$ cat src/rtl/czioport_if.sv
// Core-side I/O strobe bus plus the TX/RX byte streams of the czioport peripheral.
// master = core and stream endpoints, slave = the czioport responder.
interface czioport_if;
  logic [7:0] xPORTID_P;
  logic [7:0] xOUTDATA_P;
  logic       xWSTROBE_P;
  logic       xWSTROBEK_P;
  logic       xRSTROBE_P;
  logic [7:0] xINDATA_P;
  logic       xINT0_P;
  logic       xINT1_P;
  logic [7:0] xTXDATA_P;
  logic       xTXVALID_P;
  logic       xTXREADY_P;
  logic [7:0] xRXDATA_P;
  logic       xRXVALID_P;
  logic       xRXREADY_P;

  modport master (
    output xPORTID_P, xOUTDATA_P, xWSTROBE_P, xWSTROBEK_P, xRSTROBE_P,
    output xTXREADY_P, xRXDATA_P, xRXVALID_P,
    input  xINDATA_P, xINT0_P, xINT1_P, xTXDATA_P, xTXVALID_P, xRXREADY_P
  );

  modport slave (
    input  xPORTID_P, xOUTDATA_P, xWSTROBE_P, xWSTROBEK_P, xRSTROBE_P,
    input  xTXREADY_P, xRXDATA_P, xRXVALID_P,
    output xINDATA_P, xINT0_P, xINT1_P, xTXDATA_P, xTXVALID_P, xRXREADY_P
  );
endinterface

$ cat src/rtl/czioport.sv
// czioport: strobe-decoded register file with TX/RX byte FIFOs, an interval
// timer and two level interrupts (RX data available, timer expiry).
module czioport #(
  parameter int FIFO_AW = 3,
  parameter int PRESC   = 16
) (
  input logic       CLK,
  input logic       xRESETN_P,
  czioport_if.slave io
);
  localparam int DEPTH = 1 << FIFO_AW;
  localparam int PW    = (PRESC > 1) ? $clog2(PRESC) : 1;
  localparam logic [PW-1:0] PRESC_MAX = PW'(PRESC - 1);

  logic [7:0]       tx_mem_q [DEPTH];
  logic [7:0]       rx_mem_q [DEPTH];
  logic [FIFO_AW:0] tx_wr_q, tx_wr_d, tx_rd_q, tx_rd_d;
  logic [FIFO_AW:0] rx_wr_q, rx_wr_d, rx_rd_q, rx_rd_d;
  logic [1:0]       ien_q, ien_d;
  logic             pend0_q, pend0_d, pend1_q, pend1_d;
  logic             ovf_q, ovf_d, udf_q, udf_d;
  logic             int0_q, int0_d, int1_q, int1_d;
  logic [7:0]       reload_q, reload_d, cnt_q, cnt_d;
  logic [PW-1:0]    presc_q, presc_d;

  logic       wr_stb;
  logic       tx_empty, tx_full, rx_empty, rx_full;
  logic       tx_push, tx_pop, rx_push, rx_pop;
  logic       ovf_set, udf_set, tmr_exp;
  logic [3:0] pend_clr;
  logic [7:0] status, rd_mux;

  // Stream handshakes: a byte moves on a rising CLK edge exactly when valid
  // and ready are both high in the preceding cycle; valid never waits on ready.
  always_comb begin
    wr_stb   = io.xWSTROBE_P | io.xWSTROBEK_P;
    tx_empty = (tx_wr_q == tx_rd_q);
    tx_full  = (tx_wr_q[FIFO_AW] != tx_rd_q[FIFO_AW]) &&
               (tx_wr_q[FIFO_AW-1:0] == tx_rd_q[FIFO_AW-1:0]);
    rx_empty = (rx_wr_q == rx_rd_q);
    rx_full  = (rx_wr_q[FIFO_AW] != rx_rd_q[FIFO_AW]) &&
               (rx_wr_q[FIFO_AW-1:0] == rx_rd_q[FIFO_AW-1:0]);

    tx_push  = wr_stb && (io.xPORTID_P == 8'h00) && !tx_full;
    ovf_set  = wr_stb && (io.xPORTID_P == 8'h00) && tx_full;
    tx_pop   = !tx_empty && io.xTXREADY_P;
    rx_pop   = io.xRSTROBE_P && (io.xPORTID_P == 8'h00) && !rx_empty;
    udf_set  = io.xRSTROBE_P && (io.xPORTID_P == 8'h00) && rx_empty;
    rx_push  = io.xRXVALID_P && !rx_full;
    pend_clr = (wr_stb && (io.xPORTID_P == 8'h03)) ? io.xOUTDATA_P[3:0] : 4'h0;

    tx_wr_d = tx_push ? tx_wr_q + 1'b1 : tx_wr_q;
    tx_rd_d = tx_pop  ? tx_rd_q + 1'b1 : tx_rd_q;
    rx_wr_d = rx_push ? rx_wr_q + 1'b1 : rx_wr_q;
    rx_rd_d = rx_pop  ? rx_rd_q + 1'b1 : rx_rd_q;

    ien_d = (wr_stb && (io.xPORTID_P == 8'h02)) ? io.xOUTDATA_P[1:0] : ien_q;
  end

  // Interval timer: writing RELOAD restarts the period; RELOAD=0 parks it.
  always_comb begin
    reload_d = reload_q;
    cnt_d    = cnt_q;
    presc_d  = presc_q;
    tmr_exp  = 1'b0;
    if (wr_stb && (io.xPORTID_P == 8'h04)) begin
      reload_d = io.xOUTDATA_P;
      cnt_d    = io.xOUTDATA_P;
      presc_d  = '0;
    end else if (reload_q != 8'h00) begin
      if (presc_q == PRESC_MAX) begin
        presc_d = '0;
        if (cnt_q <= 8'd1) begin
          cnt_d   = reload_q;
          tmr_exp = 1'b1;
        end else begin
          cnt_d = cnt_q - 8'd1;
        end
      end else begin
        presc_d = presc_q + PW'(1);
      end
    end
  end

  // Event sources beat same-cycle write-1-to-clear.
  always_comb begin
    pend0_d = !rx_empty | (pend0_q & ~pend_clr[0]);
    pend1_d = tmr_exp   | (pend1_q & ~pend_clr[1]);
    ovf_d   = ovf_set   | (ovf_q   & ~pend_clr[2]);
    udf_d   = udf_set   | (udf_q   & ~pend_clr[3]);
    int0_d  = pend0_q & ien_q[0];
    int1_d  = pend1_q & ien_q[1];
  end

  always_comb begin
    status = {2'b00, udf_q, ovf_q, rx_full, rx_empty, tx_full, tx_empty};
    case (io.xPORTID_P)
      8'h00:   rd_mux = rx_empty ? 8'h00 : rx_mem_q[rx_rd_q[FIFO_AW-1:0]];
      8'h01:   rd_mux = status;
      8'h02:   rd_mux = {6'b0, ien_q};
      8'h03:   rd_mux = {6'b0, pend1_q, pend0_q};
      8'h04:   rd_mux = reload_q;
      default: rd_mux = 8'h00;
    endcase
  end

  always_ff @(posedge CLK or negedge xRESETN_P) begin
    if (!xRESETN_P) begin
      tx_wr_q  <= '0;
      tx_rd_q  <= '0;
      rx_wr_q  <= '0;
      rx_rd_q  <= '0;
      ien_q    <= 2'b00;
      pend0_q  <= 1'b0;
      pend1_q  <= 1'b0;
      ovf_q    <= 1'b0;
      udf_q    <= 1'b0;
      int0_q   <= 1'b0;
      int1_q   <= 1'b0;
      reload_q <= 8'h00;
      cnt_q    <= 8'h00;
      presc_q  <= '0;
    end else begin
      tx_wr_q  <= tx_wr_d;
      tx_rd_q  <= tx_rd_d;
      rx_wr_q  <= rx_wr_d;
      rx_rd_q  <= rx_rd_d;
      ien_q    <= ien_d;
      pend0_q  <= pend0_d;
      pend1_q  <= pend1_d;
      ovf_q    <= ovf_d;
      udf_q    <= udf_d;
      int0_q   <= int0_d;
      int1_q   <= int1_d;
      reload_q <= reload_d;
      cnt_q    <= cnt_d;
      presc_q  <= presc_d;
    end
  end

  // Storage needs no reset: the pointers alone define what is valid.
  always_ff @(posedge CLK) begin
    if (tx_push) tx_mem_q[tx_wr_q[FIFO_AW-1:0]] <= io.xOUTDATA_P;
    if (rx_push) rx_mem_q[rx_wr_q[FIFO_AW-1:0]] <= io.xRXDATA_P;
  end

  assign io.xINDATA_P  = xRESETN_P ? rd_mux : 8'h00;
  assign io.xINT0_P    = int0_q;
  assign io.xINT1_P    = int1_q;
  assign io.xTXVALID_P = !tx_empty;
  assign io.xTXDATA_P  = tx_empty ? 8'h00 : tx_mem_q[tx_rd_q[FIFO_AW-1:0]];
  assign io.xRXREADY_P = !rx_full;
endmodule

$ cat src/flat_wrapper.sv
// flat-port wrapper written by rule: the top's interface ports become plain ports
module czioport_flat 
#(
  parameter int FIFO_AW = 3,
  parameter int PRESC   = 16
)
  (CLK, xRESETN_P, io_xPORTID_P, io_xOUTDATA_P, io_xWSTROBE_P, io_xWSTROBEK_P, io_xRSTROBE_P, io_xTXREADY_P, io_xRXDATA_P, io_xRXVALID_P, io_xINDATA_P, io_xINT0_P, io_xINT1_P, io_xTXDATA_P, io_xTXVALID_P, io_xRXREADY_P);
  czioport_if io_i ();
  input logic CLK;
  input logic xRESETN_P;
  input wire logic [$bits(io_i.xPORTID_P)-1:0] io_xPORTID_P;
  input wire logic [$bits(io_i.xOUTDATA_P)-1:0] io_xOUTDATA_P;
  input wire logic [$bits(io_i.xWSTROBE_P)-1:0] io_xWSTROBE_P;
  input wire logic [$bits(io_i.xWSTROBEK_P)-1:0] io_xWSTROBEK_P;
  input wire logic [$bits(io_i.xRSTROBE_P)-1:0] io_xRSTROBE_P;
  input wire logic [$bits(io_i.xTXREADY_P)-1:0] io_xTXREADY_P;
  input wire logic [$bits(io_i.xRXDATA_P)-1:0] io_xRXDATA_P;
  input wire logic [$bits(io_i.xRXVALID_P)-1:0] io_xRXVALID_P;
  output wire logic [$bits(io_i.xINDATA_P)-1:0] io_xINDATA_P;
  output wire logic [$bits(io_i.xINT0_P)-1:0] io_xINT0_P;
  output wire logic [$bits(io_i.xINT1_P)-1:0] io_xINT1_P;
  output wire logic [$bits(io_i.xTXDATA_P)-1:0] io_xTXDATA_P;
  output wire logic [$bits(io_i.xTXVALID_P)-1:0] io_xTXVALID_P;
  output wire logic [$bits(io_i.xRXREADY_P)-1:0] io_xRXREADY_P;
  assign io_i.xPORTID_P = io_xPORTID_P;
  assign io_i.xOUTDATA_P = io_xOUTDATA_P;
  assign io_i.xWSTROBE_P = io_xWSTROBE_P;
  assign io_i.xWSTROBEK_P = io_xWSTROBEK_P;
  assign io_i.xRSTROBE_P = io_xRSTROBE_P;
  assign io_i.xTXREADY_P = io_xTXREADY_P;
  assign io_i.xRXDATA_P = io_xRXDATA_P;
  assign io_i.xRXVALID_P = io_xRXVALID_P;
  assign io_xINDATA_P = io_i.xINDATA_P;
  assign io_xINT0_P = io_i.xINT0_P;
  assign io_xINT1_P = io_i.xINT1_P;
  assign io_xTXDATA_P = io_i.xTXDATA_P;
  assign io_xTXVALID_P = io_i.xTXVALID_P;
  assign io_xRXREADY_P = io_i.xRXREADY_P;
  czioport #(.FIFO_AW(FIFO_AW), .PRESC(PRESC)) u_core (.CLK(CLK), .xRESETN_P(xRESETN_P), .io(io_i));
endmodule
$ cat config.mk
export PLATFORM = asap7
export DESIGN_NAME = czioport_flat
export DESIGN_NICKNAME = d
export VERILOG_FILES = /design/src/rtl/czioport_if.sv /design/src/rtl/czioport.sv /design/src/flat_wrapper.sv
export SDC_FILE = /design/constraint.sdc
export NUM_CORES = 1
export LEC_CHECK = 0
export ABC_AREA = 0
export BUFFER_PORTS_ARGS = -buffer_cell BUFx4_ASAP7_75t_R
export CAP_MARGIN = 10
export CORE_ASPECT_RATIO = 0.7
export CORE_UTILIZATION = 57
export CORNER = BC
export CTS_BUF_LIST = BUFx4_ASAP7_75t_R BUFx8_ASAP7_75t_R
export DETAILED_ROUTE_END_ITERATION = 7
export GPL_TIMING_DRIVEN = 0
export PLACE_DENSITY = 0.86
export SETUP_SLACK_MARGIN = 30.0
export SLEW_MARGIN = 40
export SYNTH_ARGS = -nofsm -noshare
export SYNTH_HDL_FRONTEND = slang
export SYNTH_SLANG_ARGS = --single-unit
$ cat constraint.sdc
# times in ps, capacitances in fF
create_clock -name CLK -period 540 [get_ports CLK]
set_input_delay 54 -clock CLK [delete_from_list [all_inputs] [get_ports CLK]]
set_output_delay 54 -clock CLK [all_outputs]
set_load 3 [all_outputs]
Word level (Yosys, flattened, before mapping)

Memories as Yosys holds them, arrays and structs flattened.
Cells that the tools add are included.

Magnitude comparators: 1
Bitwise operators: 15
Reduce and logical (&&, ||, !) cells: 22
Multiplexer cells: 20
Add/sub/neg operators: 6
Equal/unequal tests: 11

Operator list:

| operator              | count |
|---|---|
| $mux W8               | 7 |
| $pmux W8 S5           | 1 |
| $add A4 B1 Y4 const B | 5 |
| $eq A8 B2 Y1 const B  | 2 |
| $mux W4               | 4 |
| $logic_and A1 B1 Y1   | 13 |
| $eq A4 B4 Y1          | 2 |
| $eq A8 B1 Y1 const B  | 1 |
| $eq A8 B3 Y1 const B  | 1 |
| $le A8 B1 Y1 const B  | 1 |
| $logic_not A8 Y1      | 1 |
| $mux W1               | 8 |
| $reduce_bool A8 Y1    | 1 |
| $sub A8 B1 Y8 const B | 1 |
| $and A1 B1 Y1         | 6 |
| $eq A3 B3 Y1          | 2 |
| $or A1 B1 Y1          | 5 |
| $eq A4 B4 Y1 const B  | 1 |
| $logic_not A1 Y1      | 4 |
| $not A1 Y1            | 4 |
| $reduce_bool A2 Y1    | 2 |
| $ne A1 B1 Y1          | 2 |
| $reduce_and A2 Y1     | 1 |

Word-level logic and storage cells: 91
Bits of input ports: 31
Memories: 2
Bits in writable memories: 128
Flip-flop bits (word level): 44
Output and inout port bits: 20

Memory list:

| name            | depth | bits a word | rd ports | clocked after Yosys merged registers in | write ports | RTL line       | text |
|---|---|---|---|---|---|---|---|
| u_core.rx_mem_q | 8     | 8           | 1        | 0                                       | 1           | czioport.sv:16 | `logic [7:0] rx_mem_q [DEPTH];` |
| u_core.tx_mem_q | 8     | 8           | 1        | 0                                       | 1           | czioport.sv:15 | `logic [7:0] tx_mem_q [DEPTH];` |

Longest topological paths before layout

Gate-level depths: netlist (run 1).

Depth in word-level cells: 6
Depth in mapped cells: 9
Depth with buffers taken out: 6

Worst setup path after synthesis (run 1)

OpenSTA, ideal clock, no wires.

Path kind: input -> output
Start: in io_xPORTID_P[3]
End: out io_xINDATA_P[1]
Buffers on the path: 2
Slack: 277.8 ps
Arrival time: 208.2 ps
Stages: 7
Required time: 486.0 ps
Path through: OR5x1 -> BUFx6f -> OR3x1 -> NOR2x1 -> BUFx3 -> AND3x1 -> OA31x2

Cells in the longest elaborated chain, start to end: 3
Elaborated cells on any way between the ends: 7
Those cells by class: eq/ne (4); mux (2); reduce/logical (1)

Ends and longest elaborated chain:

| what                                 | RTL line           | text |
|---|---|---|
| start: declaration                   | flat_wrapper.sv:11 | `input wire logic [$bits(io_i.xPORTID_P)-1:0] io_xPORTID_P;` |
| $eq A8 B3 Y1 (tied with other cells) | czioport.sv:97     | `case (io.xPORTID_P)` |
| $pmux W8 S5 (*)                      | czioport.sv:97     |  |
| $mux W8 (*)                          | czioport.sv:147    | `assign io.xINDATA_P = xRESETN_P ? rd_mux : 8'h00;` |
| end: declaration                     | flat_wrapper.sv:19 | `output wire logic [$bits(io_i.xINDATA_P)-1:0] io_xINDATA_P;` |

Every way passes the cells marked *; elsewhere a longest branch is shown, timed or not.

Worst setup path in the final report (run 1)

Start: reg u_core.rx_rd_q[0]
End: out io_xINDATA_P[4]

Cells in the longest elaborated chain, start to end: 4
Elaborated cells on any way between the ends: 5
Those cells by class: eq/ne (1); mux (3); memory (1)

Ends and longest elaborated chain:

| what                                                 | RTL line        | text |
|---|---|---|
| start: declaration                                   | czioport.sv:18  | `logic [FIFO_AW:0] rx_wr_q, rx_wr_d, rx_rd_q, rx_rd_d;` |
| start signal: assignment                             | czioport.sv:127 | `rx_rd_q <= rx_rd_d;` |
| $mem_v2 Z8 W8 / $eq A4 B4 Y1 (equally long branches) | -               |  |
| $mux W8 (*)                                          | czioport.sv:98  | `8'h00: rd_mux = rx_empty ? 8'h00 : rx_mem_q[rx_rd_q[FIFO_AW-1:0]];` |
| $pmux W8 S5 (*)                                      | czioport.sv:97  |  |
| $mux W8 (*)                                          | czioport.sv:147 |  |

Marks and branches as above.

==> results.ini, run 1 <==
[synth]
yosysMostFrequentCell=NAND2x1
synthCells=988
synth_cell_type_count=37
synth_area_per_cell_um2=0.132
synth_area_leaders=DFFHQNx1 (29%), DFFASRHQNx1 (13%), NAND2x1 (10%)
yosysTopAreaCell=DFFHQNx1
synth_top_area_frac=0.287
synthArstFlopShare=0.256
synth-seq-cells=172
ys.flop_type=DFFHQNx1
synth_top_cells_by_count=NAND2x1 (149), DFFHQNx1 (128), INVx1 (90)
synth_seq_area_share=0.415
yosysWarnings=1
syn_area_um2=130

[pwr]
p_seq_frac=0.407
leakagePower_uw=0.0920
p_switching_uw=673
peakVddDrop_mv=3.68
swShare=0.342
clkPwrFrac=0.185
p_per_area_mw_per_mm2=13700
comb_power_share=0.408
internal_power_uw=1300

[placement]
gp_congestion=0.596
io_buffers=38
dp_hpwl_um=1960
placedCellCount=1161

[detailed_routing]
postRouteAntennaNets=0
dr.pass1.iters=4
drtIter0Drc=304
wl_um=2710
via_per_inst=7.73
post-route-drc-count=0
vias=9222
post_drt_wl_per_cell_um=2.27

[worst_hold_path]
min_path_type=in -> async

[critical_path]
crit_top_cell=BUFx2
slowest_delay_ps=50
worstSetupPathType=reg -> out
critPathLaunchType=flip-flop
slowest_stage=DFFASRHQNx1
r2r_cells=6
worst_ep_required_time_ps=486
critPathArrivalTime_ps=300
r2r_start=u_core.rx_wr_q[2]
cp_max_fo=10
cp_cell_sequence=BUFx2, BUFx2, NAND2x1, OA211x2, OR3x1, AND3x1, OA21x2, BUFx4
timing.rr.end=u_core.rx_wr_q[3]
r2r_slack_ps=297
setup.worst_path.end_class=output pin

[floorplanning]
initial_core_util=0.582
io-pin-count=51
rows=46
dieArea_um2=294
coreArea_um2=223
die-width_um=20.1
die_h_um=14.6

[finish]
final_nets=1119
layout.cells.non_filler=1193
diodes=0
drive_gt1_frac=0.322
area_growth_pct=10.2

[grt]
grt_overflow=0
grt_usage=0.114
grt_pass1_wl_um=4180
grt_pass1_vias=7888
grt_max_degree=53

[clock_network]
path_clk_slew_ps=16
cts_tree=done
htreeDepth=4
postCtsSetupRepairBufs=0
clockBufferDepth=2
worstSkewPairLatency_ps=62
cts_inserted_buffers=17
postCtsHoldBufs=0
ctsResizeCount=0
cts-root-buf=BUFx4
cts_sinks=172

[timing]
max_freq_mhz=2830
finalSetupViolCount=0
hold_viol_final=0
worstMarginPinSlew_ps=109
timing.setup.tns_ps=0
clock_skew_ps=5.15
period_share=0.655
rsz0062_at_grt=false
slew_headroom=0.661
slew_violations=0
period_needed_ps=354

[status]
outcome=complete, no violations

[run]
maxCapViolCount=0

[worst max path at each step]
| stage | to | slack, ps | from | cells after the start |
|---|---|---|---|---|
| 2_1_floorplan | io_xINDATA_P[1] | 278 | io_xPORTID_P[3] | 7 |
| 3_3_place_gp | io_xINDATA_P[1] | 232 | io_xPORTID_P[3] | 9 |
| 3_5_place_dp | io_xINDATA_P[1] | 232 | io_xPORTID_P[3] | 9 |
| 4_1_cts | io_xINDATA_P[4] | 189 | u_core.rx_rd_q[0] | 8 |
| 5_1_grt | io_xINDATA_P[4] | 174 | u_core.rx_rd_q[0] | 8 |
| 6_report | io_xINDATA_P[4] | 186 | u_core.rx_rd_q[0] | 8 |
[power groups by stage]
stage / registers (uW) / clock network (uW) / logic, uW
6_report: 802 / 365 / 804
4_1_cts: 802 / 364 / 799
5_1_grt: 809 / 380 / 836
3_3_place_gp: 816 / 0 / 786
3_5_place_dp: 817 / 0 / 795
2_1_floorplan: 807 / 0 / 688
[worst max-delay path: cells and delay by family (launching register included)]
| family | cells | cell delay (ps) |
|---|---|---|
| AO/OA/AOI/OAI | 2 | 47 |
| buffers and inverters | 3 | 87 |
| flip-flops | 1 | 50 |
| AND/OR/NAND/NOR | 3 | 47 |
[metal layers]
metal | part of all wire | wire [um] | vias up | global-route usage
M1 | - | - | 3462 | -
M6 | 0.0011 | 3 | 0 | 0
M5 | 0.027 | 72 | 2 | 0.0263
M7 | 0 | 0 | - | 0
M4 | 0.14 | 385 | 62 | 0.0330
M2 | 0.39 | 1070 | 5003 | 0.302
M3 | 0.44 | 1180 | 693 | 0.198
[metrics by stage]
stage                util  worst slack (ps)  hold WS [ps]  instance area (um^2)  power [uW]
floorplan               -               278          35.3                   132        1490
finish              0.642               186          4.31                   143        1970
CTS                 0.642               189          7.73                   143        1970
global route        0.642               174          2.48                   143        2020
global placement    0.620               232          36.0                   139        1600
detailed placement  0.620               232          36.3                   139        1610
[logic make-up (layout without fill, tap and decap cells)]
group,count (synthesis),count (layout),synth area share
other,1,44,0.000336
AOI/OAI and AO/OA,261,261,0.210
DFF,172,172,0.415
xor gates and xnor gates,28,28,0.0347
and+or+nand+nor,355,355,0.255
buffers and inverters,171,241,0.0853
[cell type report]
class,count,area (um^2)
sequential,172,54.0
multi-input combinational,644,64.9
clock buffer,18,3.00
clock inverter,14,1.82
buffer,80,7.07
tie,44,1.92
fill,1076,80.0
inverter,91,4.02
timing repair buffer,38,3.88
tap,92,2.68
[sequential cells by signal, summed over array words and instances, names as in the netlist]
register,count
u_core.cnt_q,8
u_core.pend0_q,1
u_core.io.xINT0_P,1
u_core.ien_q,2
u_core.udf_q,1
u_core.io.xINT1_P,1
u_core.tx_rd_q,4
u_core.tx_wr_q,4
u_core.presc_q,4
u_core.reload_q,8
u_core.rx_mem_q,64
u_core.ovf_q,1
u_core.tx_mem_q,64
u_core.rx_rd_q,4
u_core.rx_wr_q,4
u_core.pend1_q,1
[placed cells by master (no fill, tap or decap), types with 16 or more instances in the layout]
| master | synthesis | layout |
|---|---|---|
| NAND2x1 | 149 | 149 |
| DFFHQNx1 | 128 | 128 |
| INVx1 | 90 | 90 |
| AO21x1 | 82 | 82 |
| OA21x2 | 79 | 79 |
| NOR2x1 | 78 | 78 |
| OA211x2 | 68 | 68 |
| BUFx2 | 47 | 47 |
| DFFASRHQNx1 | 44 | 44 |
| TIEHIx1 | 1 | 44 |
| OR3x1 | 43 | 43 |
| BUFx4 | 0 | 40 |
| AND3x1 | 26 | 26 |
| BUFx3 | 20 | 20 |
| XNOR2x2 | 16 | 16 |
| OAI21x1 | 16 | 16 |
| BUFx8 | 0 | 16 |
(Power assumes the default switching activity.)
==> run 2: changes to the inputs <==
- clock period: 540 -> 340 ps (I/O delays scaled with it)
==> run 2 against run 1 <==
Compared with the run above:
- cell area increased by 1.9%
- sequential share of layout area decreased by 0.71 points
- die area did not move
- flip-flop and latch count stayed put
- clock skew down 0.56 ps
- setup slack got worse by 150 ps
- highest routed layer unchanged
==> results.ini, run 2 (synthesis gave the netlist of run 1 again) <==
[grt]
grtUsagem2=0.305  ; +0.00318
grt_use_m4=0.0314  ; -0.00158
grt_overflow=0  ; unchanged
grt_max_degree=47  ; -11%
grt_pass1_wl_um=4210  ; +0.86%
grt_pass1_vias=7973  ; +1.1%
grt_usage=0.115  ; +0.000807
grt.busiest_layer=M2
m3_usage=0.200  ; +0.00241

[detailed_routing]
via_per_inst=7.73  ; about the same
post-route-drc-count=0  ; unchanged
wl_m3_um=1220  ; +3.1%
post_drt_wl_per_cell_um=2.25  ; -1.0%
dr.pass1.iters=4  ; unchanged
m2_length_um=1070  ; unchanged
vias=9452  ; +2.5%
wl_m4_um=394  ; +2.3%
wl_um=2750  ; +1.5%
postRouteAntennaNets=0  ; unchanged
drtIter0Drc=335  ; +10%

[timing]
timing.setup.tns_ps=0  ; unchanged
hold_viol_final=0  ; unchanged
period_share=0.902
period_needed_ps=307
finalSetupViolCount=0  ; unchanged
slew_headroom=0.666  ; +0.00567
setup_slack_ps=33.5  ; -153 ps
max_freq_mhz=3260
rsz0062_at_grt=true
clock_skew_ps=4.59  ; -0.564 ps
slew_violations=0  ; unchanged
worstMarginPinSlew_ps=107  ; -1.81 ps

[critical_path]
r2r_start=u_core.rx_rd_q[0]
r2r_slack_ps=99  ; -198 ps
critPathArrivalTime_ps=273  ; -27 ps
worst_ep_required_time_ps=306  ; -180 ps
setup.worst_path.end_class=output pin
setup.worst_path.start=u_core.rx_rd_q[0]
timing.rr.end=u_core.rx_wr_q[3]
cp_max_fo=10  ; unchanged
critPathLaunchType=flip-flop
worstSetupPathType=reg -> out
r2r_cells=6  ; unchanged

[clock_network]
cts_inserted_buffers=17  ; unchanged
cts_sinks=172  ; unchanged
worstSkewPairLatency_ps=61  ; about the same
path_clk_slew_ps=17  ; about the same
cts_tree=done
htreeDepth=4  ; unchanged
cts-root-buf=BUFx4
clockBufferDepth=2  ; unchanged

[placement]
placedCellCount=1161  ; unchanged
dp_hpwl_um=1960  ; unchanged
place_area_um2=139  ; unchanged
post-place-ws_ps=71.9  ; -160 ps
gp_congestion=0.596  ; unchanged
io_buffers=38  ; unchanged

[status]
outcome=complete, no violations

[finish]
layout.cells.non_filler=1223  ; +2.5%
final_nets=1149  ; +2.7%
final_cell_mix=NAND2x1 (149), DFFHQNx1 (128), INVx1 (89), AO21x1 (82), OA21x2 (79)
design_area_um2=146  ; +1.9%
final_common_cell=NAND2x1
area_growth_pct=12.3
fin_util=0.654  ; +0.0124
drive_gt1_frac=0.341  ; +0.0198
diodes=0  ; unchanged

[pwr]
p_per_area_mw_per_mm2=21600  ; +57%
leakagePower_uw=0.0949  ; +3.2%
peakVddDrop_mv=5.86  ; +59%

[worst_hold_path]
min_path_type=in -> reg
worstHoldStart=io_xOUTDATA_P[2]
holdPathStages=2
hold_path_end=u_core.tx_mem_q[0][2]

[floorplanning]
io-pin-count=51  ; unchanged
dieArea_um2=294  ; unchanged
initial_core_util=0.582  ; unchanged
die-width_um=20.1  ; unchanged
die_h_um=14.6  ; unchanged
coreArea_um2=223  ; unchanged
rows=46  ; unchanged

[run]
maxCapViolCount=0  ; unchanged

==> run 2: cell count changes in the layout (fill, tap and decap cells not counted), sizes merged <==
cell / before / now
BUF: 136 / 166
==> run 2: repair_timing <==
action / 4_1_cts / 5_1_grt
hold buffers: 17 / 1
setup buffers: 2 / 9
endpoints found under the setup margin: 8 / 16
cloned: 0 / 1
resized for setup: 5 / 12
pin swaps: 0 / 3
hold endpoints to repair: 120 / 1
==> run 2: routing by layer <==
layer  share of wire  vias up
M7                 0        -
M6            0.0011        0
M5             0.024        2
M4              0.14       62
M3              0.44      726
M2              0.39     5139
M1                 -     3523
==> run 2: power breakdown <==
part | internal (uW) | leakage (uW) | switching, uW
clock | 259 | 0.00369 | 322
sequential | 1100 | 0.0229 | 173
combinational | 727 | 0.0683 | 583
total | 2080 | 0.0949 | 1080
==> run 2: worst max-delay path by stage <==
stage / endpoint
6_report: io_xINDATA_P[7]
5_1_grt: io_xINDATA_P[4]
4_1_cts: io_xINDATA_P[2]
3_5_place_dp: io_xINDATA_P[1]
3_3_place_gp: io_xINDATA_P[1]
2_1_floorplan: io_xINDATA_P[4]
==> run 2: final cells by class <==
class | count | area (um^2)
buffer | 80 | 7.46
fill | 1069 | 77.2
clock inverter | 14 | 1.82
clock buffer | 18 | 3.00
tap | 92 | 2.68
multi-input combinational | 644 | 64.9
tie | 44 | 1.92
timing repair buffer | 68 | 6.23
inverter | 91 | 4.04
sequential | 172 | 54.0
==> run 2: stage by stage <==
step / hold WS [ps] / total power, uW
floorplan: 17.1 / 2370
global placement: 36.0 / 2550
detailed placement: 36.3 / 2560
CTS: 1.26 / 3130
global route: 1.32 / 3250
finish: 2.13 / 3160
==> run 2: worst max-delay path, stage by stage (launching register included) <==
cell	delay, ps
DFFASRHQNx1	57
BUFx6f	22
BUFx2	24
OA211x2	27
OR3x1	22
AND3x1	15
OA21x2	18
BUFx4	20
==> run 3: changes to the inputs <==
--- a/config.mk
+++ b/config.mk
@@ -15,3 +15,3 @@
 export DETAILED_ROUTE_END_ITERATION = 7
-export GPL_TIMING_DRIVEN = 0
+export GPL_TIMING_DRIVEN = 1
 export PLACE_DENSITY = 0.86
==> constraint.sdc (replaced) <==
# times in ps, capacitances in fF
create_clock -name CLK -period 340 [get_ports CLK]
set_input_delay 17 -clock CLK [delete_from_list [all_inputs] [get_ports CLK]]
set_output_delay 17 -clock CLK [all_outputs]
set_load 3 [all_outputs]
==> run 3 against run 2 <==
Compared with the run above:
- total power fell by 2.6%
- clock skew increased by 1.2 ps
- critical endpoint is now io_xINDATA_P[2]
- cell area fell by 2.7%
- highest routed layer is now M5
- fmax fell by 1.3%
- clock power is 1% lower
==> results.ini, run 3 (synthesis gave the netlist of run 1 again) <==
[pwr]
p_seq_frac=0.422  ; +0.020
swShare=0.340  ; -0.00115
internal_power_uw=2030  ; -2.4%
p_switching_uw=1050  ; -2.9%
comb_power_share=0.392  ; -0.022
clkPwrFrac=0.186  ; +0.002
peakVddDrop_mv=6.60  ; +13%
p_per_area_mw_per_mm2=21700  ; +0.12%
leakagePower_uw=0.0877  ; -7.6%

[finish]
final_common_cell=NAND2x1
diodes=0  ; unchanged
fin_util=0.637  ; -0.0176
drive_gt1_frac=0.316  ; -0.0248
area_growth_pct=9.30
final_cell_mix=NAND2x1 (149), DFFHQNx1 (128), INVx1 (88), AO21x1 (82), OA21x2 (79)
layout.cells.non_filler=1179  ; -3.6%
final_nets=1105  ; -3.8%

[detailed_routing]
post_drt_wl_per_cell_um=2.13  ; -5.5%
dr.pass1.iters=4  ; unchanged
postRouteAntennaNets=0  ; unchanged
via_per_inst=7.58  ; -1.9%
wl_um=2510  ; -8.9%
vias=8937  ; -5.4%
post-route-drc-count=0  ; unchanged
drtIter0Drc=293  ; -13%

[grt]
grt_max_degree=67  ; +43%
grt_pass1_wl_um=3960  ; -6.1%
grt_overflow=0  ; unchanged
grt_usage=0.106  ; -0.00896
grt_pass1_vias=7952  ; -0.26%

[clock_network]
cts_inserted_buffers=17  ; unchanged
path_clk_slew_ps=15  ; -2 ps
htreeDepth=4  ; unchanged
cts_tree=done
cts_sinks=172  ; unchanged
clockBufferDepth=2  ; unchanged
worstSkewPairLatency_ps=62  ; about the same
cts-root-buf=BUFx4

[timing]
timing.setup.tns_ps=0  ; unchanged
period_needed_ps=311  ; +4.19 ps
rsz0062_at_grt=false
finalSetupViolCount=0  ; unchanged
period_share=0.914  ; +0.0123
setup_slack_ps=29.3  ; -4.19 ps
clock_skew_ps=5.79  ; +1.21 ps
max_freq_mhz=3220  ; -1.3%
slew_violations=0  ; unchanged
hold_viol_final=0  ; unchanged
whs_ps=4.62  ; +2.49 ps
worstMarginPinSlew_ps=156  ; +49.7 ps
slew_headroom=0.511  ; -0.155

[placement]
placedCellCount=1099  ; -5.3%
post-place-ws_ps=76.8  ; +4.94 ps
io_buffers=50  ; +32%
gp_congestion=0.567  ; -5.0%
dp_hpwl_um=1670  ; -15%

[floorplanning]
io-pin-count=51  ; unchanged
initial_core_util=0.582  ; unchanged
coreArea_um2=223  ; unchanged
dieArea_um2=294  ; unchanged
die-width_um=20.1  ; unchanged
rows=46  ; unchanged
die_h_um=14.6  ; unchanged

[critical_path]
critPathLaunchType=flip-flop
worstSetupPathType=reg -> out
slowest_stage=DFFASRHQNx1
setup.worst_path.start=u_core.rx_rd_q[0]
critPathArrivalTime_ps=294  ; +21 ps
r2r_start=u_core.tx_wr_q[1]
setup.worst_path.end_class=output pin
cp_cell_sequence=BUFx8, OA211x2, OR3x1, AND3x1, OA21x2, BUFx4
slowest_delay_ps=47  ; -10 ps
cp_max_fo=66  ; +56
worst_ep_required_time_ps=323  ; +17 ps

[status]
outcome=complete, no violations

[run]
maxCapViolCount=0  ; unchanged

[worst_hold_path]
min_path_type=in -> async

## run 3: cell count changes in the layout (fill, tap and decap cells not counted), sizes merged
cell	change
INV	-2
BUF	-44
CKINVDC	+2
## run 3: power by group through the flow
stage,clock network [uW],registers [uW],logic [uW]
2_1_floorplan,0,1280,1090
3_3_place_gp,0,1330,1150
3_5_place_dp,0,1340,1170
4_1_cts,576,1300,1200
5_1_grt,599,1310,1250
6_report,574,1300,1210
## run 3: cell type report
type	count	area, um^2
Clock inverter	14	2.20
Tap cell	92	2.68
Inverter	91	4.05
Fill cell	1090	81.2
Clock buffer	18	3.00
Timing Repair Buffer	104	9.30
Multi-Input combinational cell	644	65.0
Tie cell	44	1.92
Sequential cell	172	54.0
## run 3: layer usage
layer | routed length [um] | vias up | global-route usage | part of all wire
M7 | 0 | - | 0 | 0
M6 | 0 | 0 | 0 | 0
M5 | 62 | 0 | 0.0256 | 0.025
M4 | 333 | 64 | 0.0295 | 0.13
M3 | 1140 | 623 | 0.200 | 0.46
M2 | 965 | 4816 | 0.261 | 0.39
M1 | - | 3434 | - | -
## run 3: worst paths after layout
path	endpoint	slack, ps	depth (start not counted)
worst max register to register	u_core.tx_wr_q[3]	82	4
min in group CLK	u_core.udf_q	5	5
max in group asynchronous	u_core.tx_wr_q[3]	297	2
worst min register to register	u_core.rx_mem_q[0][2]	36	1
worst min-delay path	u_core.cnt_q[4]	5	2
worst max-delay path	io_xINDATA_P[2]	29	6
## run 3: through the flow
stage	area [um^2]	power, uW
6_report	142	3080
5_1_grt	142	3170
4_1_cts	142	3080
3_5_place_dp	133	2500
3_3_place_gp	133	2490
2_1_floorplan	132	2370
## run 3: critical path, delay by kind of cell, from the launching register on
family / cells / cell delay [ps]
DFF: 1 / 47
AOI/OAI and AO/OA: 2 / 60
buffers and inverters: 2 / 51
and+or+nand+nor: 2 / 41
## run 3: timing repair
| action | CTS | global route |
|---|---|---|
| gates resized for setup | 2 | 5 |
| hold buffers | 44 | 0 |
| setup buffers | 4 | 0 |
| endpoints found under the hold margin | 201 | 0 |
| pin swaps | 0 | 0 |
| setup endpoints to repair | 11 | 16 |
